===== src/rtl/useq_ctrl.sv =====
// useq_ctrl -- next-address controller for a cascade of 4-bit microprogram
// sequencer slices. Every slice in the cascade receives the same control
// outputs.
//
// The controller decodes a 3-bit next-address opcode plus a condition into
// the slice control pins. It also keeps state the slices do not have:
//   - a loop counter,
//   - a stack-depth tracker,
//   - sticky overflow/underflow flags,
//   - a hold (stall) mode.
//
// Ports
//   clock     in   system clock, state updates on rising edge
//   reset     in   synchronous active-high reset
//   opcode    in   next-address instruction
//                    0 JZ, 1 CJS, 2 JMAP, 3 CJP,
//                    4 PUSH, 5 RFCT, 6 CRTN, 7 CONT
//   cc        in   condition, active-high
//   ccen_n    in   0 = test cc, 1 = condition forced pass
//   ar_ld     in   load slice address register from slice D this cycle
//   hold      in   stall: slice PC reloads itself, internal state frozen
//   clr_err   in   clear ovf/unf (a same-cycle new error wins)
//   cnt_din   in   loop counter load value
//   s1, s0    out  slice source select: 00 PC, 01 AR, 10 stack, 11 D
//   zero_n    out  0 = force slice output to zero
//   cin       out  slice PC increment carry-in
//   re_n      out  0 = load slice AR
//   fe_n      out  0 = stack operation enabled
//   pup       out  with fe_n=0: 1 push, 0 pop
//   cnt_zero  out  loop counter == 0
//   depth     out  tracked stack occupancy
//   ovf       out  sticky: push issued while the stack was full
//   unf       out  sticky: pop issued while the stack was empty
//
// Control outputs are combinational from the inputs and registered state,
// so the slices see them in the same cycle the opcode is presented.

module useq_ctrl #(
   parameter int CNT_W       = 8,
   parameter int STACK_DEPTH = 4,
   localparam int DEPTH_W    = $clog2(STACK_DEPTH + 1)
) (
   input  logic               clock,
   input  logic               reset,
   input  logic [2:0]         opcode,
   input  logic               cc,
   input  logic               ccen_n,
   input  logic               ar_ld,
   input  logic               hold,
   input  logic               clr_err,
   input  logic [CNT_W-1:0]   cnt_din,
   output logic               s1,
   output logic               s0,
   output logic               zero_n,
   output logic               cin,
   output logic               re_n,
   output logic               fe_n,
   output logic               pup,
   output logic               cnt_zero,
   output logic [DEPTH_W-1:0] depth,
   output logic               ovf,
   output logic               unf
);

   localparam logic [2:0] OP_JZ   = 3'd0;
   localparam logic [2:0] OP_CJS  = 3'd1;
   localparam logic [2:0] OP_JMAP = 3'd2;
   localparam logic [2:0] OP_CJP  = 3'd3;
   localparam logic [2:0] OP_PUSH = 3'd4;
   localparam logic [2:0] OP_RFCT = 3'd5;
   localparam logic [2:0] OP_CRTN = 3'd6;
   localparam logic [2:0] OP_CONT = 3'd7;

   localparam logic [1:0] SRC_PC  = 2'b00;
   localparam logic [1:0] SRC_STK = 2'b10;
   localparam logic [1:0] SRC_D   = 2'b11;

   localparam logic [DEPTH_W-1:0] DEPTH_MAX = DEPTH_W'(STACK_DEPTH);

   // Registered state
   logic [CNT_W-1:0]   cnt_q,   cnt_d;
   logic [DEPTH_W-1:0] depth_q, depth_d;
   logic               ovf_q,   ovf_d;
   logic               unf_q,   unf_d;

   // Decoded controls
   logic               pass;
   logic [1:0]         src;
   logic               zero_n_c, cin_c, re_n_c, fe_n_c, pup_c;
   logic               ld_cnt, dec_cnt, clr_depth;
   logic               cnt_is_zero;
   logic               push, pop;
   logic               depth_full, depth_empty;

   assign pass        = ccen_n | cc;
   assign cnt_is_zero = (cnt_q == '0);

   // Instruction decode. reset and hold take precedence over the opcode
   // so the slices always get a defined control word.
   always_comb begin
      src       = SRC_PC;
      zero_n_c  = 1'b1;
      cin_c     = 1'b1;
      re_n_c    = ~ar_ld;
      fe_n_c    = 1'b1;
      pup_c     = 1'b0;
      ld_cnt    = 1'b0;
      dec_cnt   = 1'b0;
      clr_depth = 1'b0;

      if (reset) begin
         // Zeroed output with no carry: slice PC becomes 0.
         zero_n_c = 1'b0;
         cin_c    = 1'b0;
         re_n_c   = 1'b1;
      end else if (hold) begin
         // Select PC with no carry so the slice PC reloads its own value.
         cin_c  = 1'b0;
         re_n_c = 1'b1;
      end else begin
         case (opcode)
            OP_JZ: begin
               zero_n_c  = 1'b0;
               clr_depth = 1'b1;
            end
            OP_CJS: begin
               if (pass) begin
                  src    = SRC_D;
                  fe_n_c = 1'b0;
                  pup_c  = 1'b1;
               end
            end
            OP_JMAP: begin
               src = SRC_D;
            end
            OP_CJP: begin
               if (pass) src = SRC_D;
            end
            OP_PUSH: begin
               fe_n_c = 1'b0;
               pup_c  = 1'b1;
               ld_cnt = pass;
            end
            OP_RFCT: begin
               // Loop back to the stack top while the count is non-zero;
               // on zero, drop the loop address and fall through.
               if (!cnt_is_zero) begin
                  src     = SRC_STK;
                  dec_cnt = 1'b1;
               end else begin
                  fe_n_c = 1'b0;
               end
            end
            OP_CRTN: begin
               if (pass) begin
                  src    = SRC_STK;
                  fe_n_c = 1'b0;
               end
            end
            OP_CONT: begin
               src = SRC_PC;
            end
            default: begin
               src = SRC_PC;
            end
         endcase
      end
   end

   assign push        = ~fe_n_c &  pup_c;
   assign pop         = ~fe_n_c & ~pup_c;
   assign depth_full  = (depth_q == DEPTH_MAX);
   assign depth_empty = (depth_q == '0);

   // Next-state logic. Under reset or hold no stack op is decoded and
   // ld/dec/clr are all low, so state is naturally frozen apart from
   // clr_err, which is honoured even while holding.
   always_comb begin
      cnt_d = cnt_q;
      if (ld_cnt)       cnt_d = cnt_din;
      else if (dec_cnt) cnt_d = cnt_q - 1'b1;

      depth_d = depth_q;
      if (clr_depth)                depth_d = '0;
      else if (push && !depth_full) depth_d = depth_q + 1'b1;
      else if (pop && !depth_empty) depth_d = depth_q - 1'b1;

      // The slices still see the op and wrap; only the flag records it.
      ovf_d = (ovf_q & ~clr_err) | (push & depth_full);
      unf_d = (unf_q & ~clr_err) | (pop & depth_empty);
   end

   always_ff @(posedge clock) begin
      if (reset) begin
         cnt_q   <= '0;
         depth_q <= '0;
         ovf_q   <= 1'b0;
         unf_q   <= 1'b0;
      end else begin
         cnt_q   <= cnt_d;
         depth_q <= depth_d;
         ovf_q   <= ovf_d;
         unf_q   <= unf_d;
      end
   end

   assign s1       = src[1];
   assign s0       = src[0];
   assign zero_n   = zero_n_c;
   assign cin      = cin_c;
   assign re_n     = re_n_c;
   assign fe_n     = fe_n_c;
   assign pup      = pup_c;
   assign cnt_zero = cnt_is_zero;
   assign depth    = depth_q;
   assign ovf      = ovf_q;
   assign unf      = unf_q;

endmodule


===== config.mk =====
export PLATFORM = asap7
export DESIGN_NAME = useq_ctrl
export DESIGN_NICKNAME = d
export VERILOG_FILES = /design/src/rtl/useq_ctrl.sv
export SDC_FILE = /design/constraint.sdc
export NUM_CORES = 1
export LEC_CHECK = 0
export BUFFER_PORTS_ARGS = -buffer_cell BUFx4_ASAP7_75t_R
export CAP_MARGIN = 40
export CORE_MARGIN = 1
export CORE_UTILIZATION = 59
export CORNER = WC
export CTS_BUF_LIST = BUFx4_ASAP7_75t_R BUFx8_ASAP7_75t_R
export CTS_CLUSTER_SIZE = 30
export DETAILED_ROUTE_END_ITERATION = 8
export GPL_TIMING_DRIVEN = 0
export PLACE_DENSITY = 0.91
export SETUP_SLACK_MARGIN = 2.0
export SLEW_MARGIN = 20
export SYNTH_ARGS = -nofsm -noshare
export SYNTH_HDL_FRONTEND = slang
export SYNTH_SLANG_ARGS = --single-unit

===== constraint.sdc =====
# times in ps, capacitances in fF
create_clock -name clock -period 665 [get_ports clock]
set_input_delay 66.5 -clock clock [delete_from_list [all_inputs] [get_ports clock]]
set_output_delay 66.5 -clock clock [all_outputs]
set_load 3 [all_outputs]

==> results.py, run 1 <==
metrics = {
    "status": {
        "outcome": "completed",
    },
    "clock_network": {
        "cts_resized": 0,
        "cts_tree": "done",
        "htree_num_levels": 1,
        "cts_setup_buffers": 0,
        "cts.sinks": 13,
        "cts_max_path_buffers": 2,
        "hold_buffers": 0,
        "clkLatencyLatePin_ps": 70,
        "root_buffer": "BUFx4",
        "clkSlewWorstSetupHoldPaths_ps": 26,
        "numCtsBuffers": 3,
    },
    "timing": {
        "fin_tns_setup_ps": 0,
        "slew_headroom": 0.7149,
        "fmax_mhz": 2013,
        "setup_violations": 0,
        "skew_ps": 3.398,
        "fin_crit_sh": 0.7471,
        "finalCriticalPeriod_ps": 496.8,
        "grt_setup_unrepaired": "no",
        "hold_viol": 0,
        "drv_slew": 0,
        "tightest_slew_ps": 91.22,
    },
    "layout": {
        "antenna_cells": 0,
        "fillers": 130,
        "final_cells": 202,
        "layout.nets": 185,
        "drive_gt1_frac": 0.4277,
        "area_growth_pct": 29.02,
    },
    "die": {
        "rows": 18,
        "initial_core_util": 0.6237,
        "dieArea_sq_um": 50.11,
        "pin_count": 31,
        "core-area_sq_um": 24.41,
        "die-height_microns": 7.079,
        "dieWidth_microns": 7.079,
    },
    "global_route": {
        "grt_pass1_vias": 1237,
        "grt_first_pass_wirelength_microns": 516,
        "grt-ovfl-total": 0,
        "gr-usage-all-layers": 0.07841,
        "grt_max_degree": 11,
    },
    "setup_path": {
        "worstSetupPathType": "flop to output port",
        "worst_setup_path_end_kind": "output port",
        "crit_fanout": 6,
        "start_kind": "flop",
        "cp.required_ps": 599,
        "arrival_ps": 430,
    },
    "yosys": {
        "seq_area_frac_synth": 0.2490,
        "synth.avg_cell_area_sq_um": 0.1145,
        "synth_area_sq_um": 15.22,
        "ys_ff_latch": 13,
        "syn_nets": 151,
        "syn_inst": 133,
        "synthDistinctLibCells": 31,
        "yosysWarnings": 1,
    },
    "pwr": {
        "p_per_area_nw_per_um2": 2626,
        "p_seq_frac": 0.385,
        "power_switching_mw": 0.01459,
        "combPwrFrac": 0.335,
        "pwr-share-clk": 0.280,
        "p_int_mw": 0.03669,
        "vdd_ir_drop_max_v": 0.001515,
        "leakage_nw": 285.1,
        "switching_share": 0.2829,
    },
    "placed_design": {
        "dp.cells": 198,
        "portBuffers": 29,
        "place.gp.congestion": 0.5020,
        "dpl.hpwl_microns": 244.6,
    },
    "routing": {
        "wl_m2_microns": 113,
        "drt-vias-per-instance": 6.629,
        "wl_per_cell_microns": 1.520,
        "drt_iter0_markers": 57,
        "routed_wl_microns": 307,
        "wl_m4_microns": 30,
        "drc": 0,
        "wl_m3_microns": 148,
        "vias": 1339,
        "drt-pass1-iter-count": 2,
        "detail-route-antenna-nets": 0,
    },
    "job": {
        "drv_cap": 0,
    },
    "hold_path": {
        "hold_path_class": "primary input to flop",
    },
}
==> cells in the final DEF, fill, tap and decap left out, drive strengths merged <==
master	n
OA21	4
OA211	2
DFFHQN	13
OR5	1
OR3	9
OR4	1
OR2	4
AND3	9
XNOR2	2
INV	18
NOR2	4
AND5	2
OA31	1
AO211	1
BUF	45
AO32	10
NAND2	9
OAI21	6
AND4	6
AO22	1
AND2	6
AO221	1
AO21	11
==> critical path: stages, from the launching register on <==
cell and delay [ps]:
DFFHQNx1 108, AND4x2 84, NAND2x1 37, AND4x1 47, OA21x2 39, BUFx4 43
==> layout make-up <==
cell class	count	area [sq um]	area share
clock buffers	4	0.4082	0.02079
multi-input cells	90	9.462	0.4818
well taps	36	1.050	0.05345
flip-flops and latches	13	3.791	0.1930
plain buffers	12	1.050	0.05345
repair buffers	29	2.960	0.1507
inverters	18	0.9185	0.04677
==> per-layer routing <==
metal,vias to the layer above,share of wire,track usage
M2,684,0.37,0.1701
M6,0,0,0
M1,539,-,-
M7,-,0,0
M5,0,0.046,0.03072
M4,20,0.098,0.02671
M3,96,0.48,0.1552
==> power groups by stage <==
| stage | registers [mW] | logic (mW) | clock network, mW |
|---|---|---|---|
| 2_1_floorplan | 0.0204 | 0.0122 | 0 |
| 3_3_place_gp | 0.0205 | 0.0169 | 0 |
| 3_5_place_dp | 0.0205 | 0.0171 | 0 |
| 4_1_cts | 0.0198 | 0.0172 | 0.0144 |
| 5_1_grt | 0.0199 | 0.0180 | 0.0149 |
| 6_report | 0.0198 | 0.0173 | 0.0144 |
==> state kept, by name (all words and copies together) (netlist names) <==
signal,count
depth,3
ovf,1
cnt_q,8
unf,1
==> final timing paths <==
path                    startpoint               endpoint  slack [ps]  cells past startpoint
max          cnt_q[0]$_SDFFE_PP0P_                   fe_n         168                      5
min                        clr_err         unf$_SDFF_PP0_          40                      3
max reg2reg  cnt_q[0]$_SDFFE_PP0P_  cnt_q[6]$_SDFFE_PP0P_         244                      6
min reg2reg         unf$_SDFF_PP0_         unf$_SDFF_PP0_          95                      2
==> kinds of logic after synthesis <==
| family | synth area share |
|---|---|
| AO/OA/AOI/OAI | 0.2768 |
| XOR/XNOR | 0.02107 |
| buffers and inverters | 0.1293 |
| flip-flops | 0.2490 |
| AND/OR/NAND/NOR | 0.3238 |
==> Yosys cell counts (all sizes together) <==
| cell | n | area share |
|---|---|---|
| INV | 18 | 0.060 |
| DFFHQN | 13 | 0.25 |
| BUF | 12 | 0.069 |
| AO21 | 11 | 0.064 |
| AO32 | 10 | 0.077 |
| AND3 | 9 | 0.052 |
| NAND2 | 9 | 0.052 |
| OR3 | 9 | 0.052 |
| AND2 | 6 | 0.034 |
| AND4 | 6 | 0.041 |
| OAI21 | 6 | 0.046 |
| NOR2 | 4 | 0.023 |
| OA21 | 4 | 0.027 |
| OR2 | 4 | 0.029 |
| AND5 | 2 | 0.027 |
| OA211 | 2 | 0.015 |
| XNOR2 | 2 | 0.021 |
| AO211 | 1 | 0.015 |
| AO221 | 1 | 0.0096 |
| AO22 | 1 | 0.0086 |
| OA31 | 1 | 0.014 |
| OR4 | 1 | 0.0067 |
| OR5 | 1 | 0.0077 |
==> through the flow <==
stage / util / worst slack [ps] / hold slack, ps / power (mW) / area [sq um]
after floorplan: - / 262.5 / 80.17 / 0.03259 / 15.22
after detailed placement: 0.7879 / 242.3 / 94.45 / 0.03765 / 19.23
after global routing: 0.8047 / 158.0 / 41.04 / 0.05280 / 19.64
after global placement: 0.7879 / 242.4 / 92.94 / 0.03739 / 19.23
final: 0.8047 / 168.2 / 40.02 / 0.05157 / 19.64
after CTS: 0.8047 / 172.3 / 40.54 / 0.05150 / 19.64
Note: power is estimated with default switching activity, not from simulation.
==> run 2, diff against run 1 <==
CORE_UTILIZATION = 55   (was 59)
PLACE_DENSITY = 0.86   (was 0.91)
clock period = 520 ps   (was 665 ps; I/O delays follow)
==> run 2 against run 1 <==
  * Non-clock buffer count is the same
  * Sequential share of layout area fell by 0.057 points
  * Worst setup slack lost 130 ps
  * Core utilization decreased by 6.4 points
  * Global-route usage is 0.12 points lower
  * Combinational power grew 27%
  * Via count shrank 4.9%
  * Register-to-register slack got worse by 150 ps
  * Clock skew down 1.0 ps
  * Total power rose by 27%
  * First-iteration DRC count grew 23%
==> results.py, run 2 (same netlist as run 1, synthesis figures left out) <==
metrics = {
    "status": {
        "outcome": "completed",
    },
    "pwr": {
        "vdd_ir_drop_max_v": 0.001708,
        "leakage_nw": 285.1,
        "p_per_area_nw_per_um2": 3324,
        "p_total_mw": 0.06548,
    },
    "clock_network": {
        "hold_buffers": 0,
        "cts_tree": "done",
        "cts.sinks": 13,
        "root_buffer": "BUFx4",
        "cts_resized": 0,
        "cts_max_path_buffers": 2,
        "clkLatencyLatePin_ps": 69,
        "numCtsBuffers": 3,
        "clkSlewWorstSetupHoldPaths_ps": 26,
        "htree_num_levels": 1,
        "cts_setup_buffers": 0,
    },
    "global_route": {
        "grt_first_pass_wirelength_microns": 536,
        "gr-usage-all-layers": 0.07721,
        "grt_max_degree": 11,
        "grt_pass1_vias": 1298,
        "grt-ovfl-total": 0,
    },
    "placed_design": {
        "place.gp.congestion": 0.5037,
        "dpl.hpwl_microns": 239.9,
        "portBuffers": 29,
    },
    "setup_path": {
        "arrival_ps": 427,
        "worstSetupPathType": "flop to output port",
        "rrSetupSlack_ps": 96,
        "crit_family": "simple AND/OR/NAND/NOR gates",
        "worst_setup_path_end_kind": "output port",
        "path_cells": "AND4x2 > NAND2x1 > AND4x1 > OA21x2 > BUFx4",
        "cpPeakStageDelay_ps": 109,
        "cp_slowest_cell": "DFFHQNx1",
        "rr_endpoint": "cnt_q[6]$_SDFFE_PP0P_",
        "crit_fanout": 6,
        "path_buf_inv": 1,
        "r2r_cells": 6,
        "endpoint": "s1",
        "cp.required_ps": 468,
        "reg2reg_from": "cnt_q[0]$_SDFFE_PP0P_",
        "cp.depth": 5,
        "crit_start": "cnt_q[0]$_SDFFE_PP0P_",
        "start_kind": "flop",
    },
    "timing": {
        "fmax_mhz": 2088,
        "tightest_slew_ps": 90.02,
        "setup_violations": 0,
        "hold_viol": 0,
        "drv_slew": 0,
        "slew_headroom": 0.7187,
        "fin_tns_setup_ps": 0,
        "grt_setup_unrepaired": "no",
        "finalCriticalPeriod_ps": 478.8,
        "skew_ps": 2.401,
        "fin_crit_sh": 0.9208,
    },
    "routing": {
        "detail-route-antenna-nets": 0,
        "drt-pass1-iter-count": 3,
        "wl_per_cell_microns": 1.456,
        "routed_wl_microns": 297,
        "vias": 1274,
        "drc": 0,
        "drt-vias-per-instance": 6.245,
        "drt_iter0_markers": 70,
    },
    "layout": {
        "fillers": 141,
        "largest_reg_flops": 8,
        "layout_common_cells": "BUFx4 (33), INVx1 (15), DFFHQNx1 (13), AO21x1 (10), AO32x1 (10)",
        "antenna_cells": 0,
        "mostFrequentLayoutCell": "BUFx4",
        "regArea_sq_um": 3.791,
        "drive_gt1_frac": 0.4277,
        "layout.nets": 185,
        "area_growth_pct": 29.40,
        "multi_input_comb_area_sq_um": 9.462,
        "regMostFlops": "cnt_q",
        "final_util": 0.7407,
    },
    "die": {
        "rows": 19,
        "dieWidth_microns": 7.260,
        "core-area_sq_um": 26.59,
        "initial_core_util": 0.5724,
        "dieArea_sq_um": 52.71,
        "pin_count": 31,
        "die-height_microns": 7.260,
    },
    "job": {
        "drv_cap": 0,
    },
    "hold_path": {
        "hold_path_class": "primary input to flop",
    },
}
## run 2: layout make-up
class | instances | area share
repair buffers | 29 | 0.1503
well taps | 38 | 0.05625
clock buffers | 4 | 0.02073
multi-input cells | 90 | 0.4804
plain buffers | 12 | 0.05329
flip-flops and latches | 13 | 0.1924
inverters | 18 | 0.04663
## run 2: how the worst min path moves through the flow
stage,startpoint,endpoint,slack (ps),depth (start not counted)
3_3_place_gp,unf$_SDFF_PP0_,unf$_SDFF_PP0_,93,2
2_1_floorplan,cnt_din[0],cnt_q[0]$_SDFFE_PP0P_,66,1
6_report,clr_err,unf$_SDFF_PP0_,25,3
3_5_place_dp,unf$_SDFF_PP0_,unf$_SDFF_PP0_,94,2
4_1_cts,clr_err,unf$_SDFF_PP0_,26,3
5_1_grt,clr_err,unf$_SDFF_PP0_,26,3
## run 2: routing by layer
| layer | global-route usage | routed length (microns) | share of wire | up-vias |
|---|---|---|---|---|
| M7 | 0 | 0 | 0 | - |
| M6 | 0 | 0 | 0 | 0 |
| M5 | 0.02658 | 13 | 0.044 | 0 |
| M4 | 0.02437 | 24 | 0.081 | 19 |
| M3 | 0.1554 | 147 | 0.49 | 67 |
| M2 | 0.1696 | 112 | 0.38 | 649 |
| M1 | - | - | - | 539 |
## run 2: report_power, final
group | internal, mW | switching, mW | total, mW
registers | 0.0246 | 0.000769 | 0.0254
clock network | 0.0108 | 0.00744 | 0.0182
logic | 0.0116 | 0.0101 | 0.0219
total | 0.0469 | 0.0183 | 0.0655
## run 2: tightest hold or removal path, cell delays in order
cell     delay [ps]
BUFx4            28
OR3x1            25
OAI21x1          11
## run 2: through the flow
step / hold slack (ps) / setup WS, ps / instances / cell area, sq um
after detailed placement: 94.09 / 99.87 / 200 / 19.29
after floorplan: 65.67 / 117.5 / 133 / 15.22
final: 25.27 / 41.18 / 204 / 19.70
after CTS: 26.21 / 40.69 / 204 / 19.70
after global routing: 25.54 / 26.78 / 204 / 19.70
after global placement: 93.07 / 104.0 / 200 / 19.29
==> run 3, diff against run 2 <==
BUFFER_PORTS_ARGS = unset   (was -buffer_cell BUFx4_ASAP7_75t_R)
CORE_UTILIZATION = 64   (was 55)
CTS_CLUSTER_SIZE = unset   (was 30)
DONT_BUFFER_PORTS = 1   (was unset)
PLACE_DENSITY = 0.85   (was 0.86)
SLEW_MARGIN = 0   (was 20)
==> run 3 against run 2 <==
  * Clock-buffer cell count is the same
  * Clock power about the same
  * Sequential cell count unchanged
  * Core utilization is 2.3 points higher
  * First-iteration DRC count decreased by 23%
  * Combinational power shrank 21%
  * Fmax rose by 5.6%
  * Routed wire length decreased by 2.4%
  * Total power down 7.4%
  * Critical path depth is 1 lower
  * Critical path type unchanged
  * Largest power group unchanged
  * Highest routed layer unchanged
==> results.py, run 3 (same netlist as run 1, synthesis figures left out) <==
metrics = {
    "placed_design": {
        "pre_cts_ws_ps": 91.66,
        "dpl.hpwl_microns": 222.2,
        "portBuffers": 0,
        "dpl_cell_area_sq_um": 16.21,
        "place.gp.congestion": 0.4938,
    },
    "timing": {
        "finalCriticalPeriod_ps": 453.4,
        "fin_crit_sh": 0.8719,
        "slew_headroom": 0.6414,
        "grt_setup_unrepaired": "no",
        "fmax_mhz": 2206,
        "drv_slew": 0,
        "setup_slack_ps": 66.62,
        "fin_tns_setup_ps": 0,
        "tightest_slew_ps": 114.8,
        "setup_violations": 0,
        "timing.hold.ws_ps": 4.855,
        "hold_viol": 0,
        "skew_ps": 3.144,
    },
    "layout": {
        "largest_reg_flops": 8,
        "antenna_cells": 0,
        "area_growth_pct": 10.63,
        "layout.nets": 159,
        "multi_input_comb_area_sq_um": 9.462,
        "fillers": 115,
        "regArea_sq_um": 3.791,
        "mostFrequentLayoutCell": "INVx1",
        "regMostFlops": "cnt_q",
        "drive_gt1_frac": 0.3214,
        "final_area_sq_um": 16.84,
        "layout_common_cells": "INVx1 (15), DFFHQNx1 (13), AO21x1 (10), AO32x1 (10)",
    },
    "setup_path": {
        "worst_setup_path_end_kind": "output port",
        "reg2reg_from": "cnt_q[0]$_SDFFE_PP0P_",
        "worstSetupPathType": "flop to output port",
        "crit_family": "simple AND/OR/NAND/NOR gates",
        "crit_fanout": 6,
        "rr_endpoint": "depth[1]$_SDFFE_PP0P_",
        "path_buf_inv": 0,
        "cp_slowest_cell": "DFFHQNx1",
        "cp.required_ps": 468,
        "rrSetupSlack_ps": 90,
        "start_kind": "flop",
        "arrival_ps": 401,
        "cpPeakStageDelay_ps": 110,
        "path_cells": "AND4x2 > NAND2x1 > AND4x1 > OA21x2",
        "r2r_cells": 7,
    },
    "routing": {
        "wl_per_cell_microns": 1.667,
        "routed_wl_microns": 290,
        "drt-pass1-iter-count": 2,
        "detail-route-antenna-nets": 0,
        "drt_iter0_markers": 54,
        "drc": 0,
        "vias": 1232,
        "drt-vias-per-instance": 7.080,
    },
    "global_route": {
        "grt_first_pass_wirelength_microns": 473,
        "grt-ovfl-total": 0,
        "grt_pass1_vias": 1093,
        "gr-usage-all-layers": 0.07588,
        "grt_max_degree": 11,
    },
    "hold_path": {
        "hold_path_depth": 2,
        "min_from": "clr_err",
        "hold_end": "ovf$_SDFF_PP0_",
        "hold_path_class": "primary input to flop",
    },
    "clock_network": {
        "clkSlewWorstSetupHoldPaths_ps": 26,
        "htree_num_levels": 1,
        "cts.sinks": 13,
        "cts_tree": "done",
        "cts_resized": 0,
        "cts_max_path_buffers": 2,
        "root_buffer": "BUFx4",
        "clkLatencyLatePin_ps": 70,
        "numCtsBuffers": 3,
    },
    "job": {
        "drv_cap": 0,
    },
    "pwr": {
        "vdd_ir_drop_max_v": 0.001645,
        "p_total_mw": 0.06062,
        "leakage_nw": 221.5,
        "p_per_area_nw_per_um2": 3600,
    },
    "die": {
        "core-area_sq_um": 22.06,
        "die-height_microns": 6.876,
        "initial_core_util": 0.6900,
        "dieArea_sq_um": 47.28,
        "pin_count": 31,
        "dieWidth_microns": 6.876,
        "rows": 17,
    },
    "status": {
        "outcome": "completed",
    },
}
run 3: timing repair:
| item | CTS | global route |
|---|---|---|
| hold buffers | 3 | 0 |
| setup buffers | 0 | 0 |
| endpoints found under the hold margin | 2 | 0 |
run 3: stage by stage:
step / instances / util
final: 174 / 0.7634
after floorplan: 133 / -
after global routing: 174 / 0.7634
after CTS: 174 / 0.7634
after global placement: 167 / 0.7350
after detailed placement: 167 / 0.7350
run 3: layout make-up:
cell class,count,area share
multi-input combinational,90,0.5619
sequential,13,0.2251
buffer,12,0.06234
tap,34,0.05887
inverter,18,0.05455
clock buffer,4,0.02424
timing repair buffer,3,0.01299
run 3: how the worst max path moves through the flow:
stage                             to  cells past startpoint  slack [ps]             startpoint
6_report                        fe_n                      4          67  cnt_q[0]$_SDFFE_PP0P_
5_1_grt                           s1                      4          57  cnt_q[0]$_SDFFE_PP0P_
4_1_cts                         fe_n                      4          69  cnt_q[0]$_SDFFE_PP0P_
3_5_place_dp   depth[1]$_SDFFE_PP0P_                      7          92  cnt_q[0]$_SDFFE_PP0P_
3_3_place_gp   depth[1]$_SDFFE_PP0P_                      7          97  cnt_q[0]$_SDFFE_PP0P_
2_1_floorplan  cnt_q[6]$_SDFFE_PP0P_                      6         118  cnt_q[0]$_SDFFE_PP0P_
run 3: power breakdown:
part	internal, mW	total, mW	switching [mW]
clock	0.0107	0.0180	0.00728
combinational	0.00801	0.0172	0.00900
sequential	0.0246	0.0254	0.000777
total	0.0433	0.0606	0.0171
run 3: routing by layer:
| metal | global-route usage | wire length, microns | vias up |
|---|---|---|---|
| M2 | 0.1558 | 105 | 637 |
| M3 | 0.1375 | 130 | 85 |
| M5 | 0.03765 | 19 | 0 |
| M7 | 0 | 0 | - |
| M1 | - | - | 487 |
| M4 | 0.04288 | 36 | 23 |
| M6 | 0 | 0 | 0 |
run 3: worst reg2reg max path, stage by stage, from the launching register on:
cell      delay, ps
DFFHQNx1        110
AND4x2           55
NAND2x1          46
INVx2            33
OR3x1            62
AO32x1           48
AO32x1           45
BUFx2            29
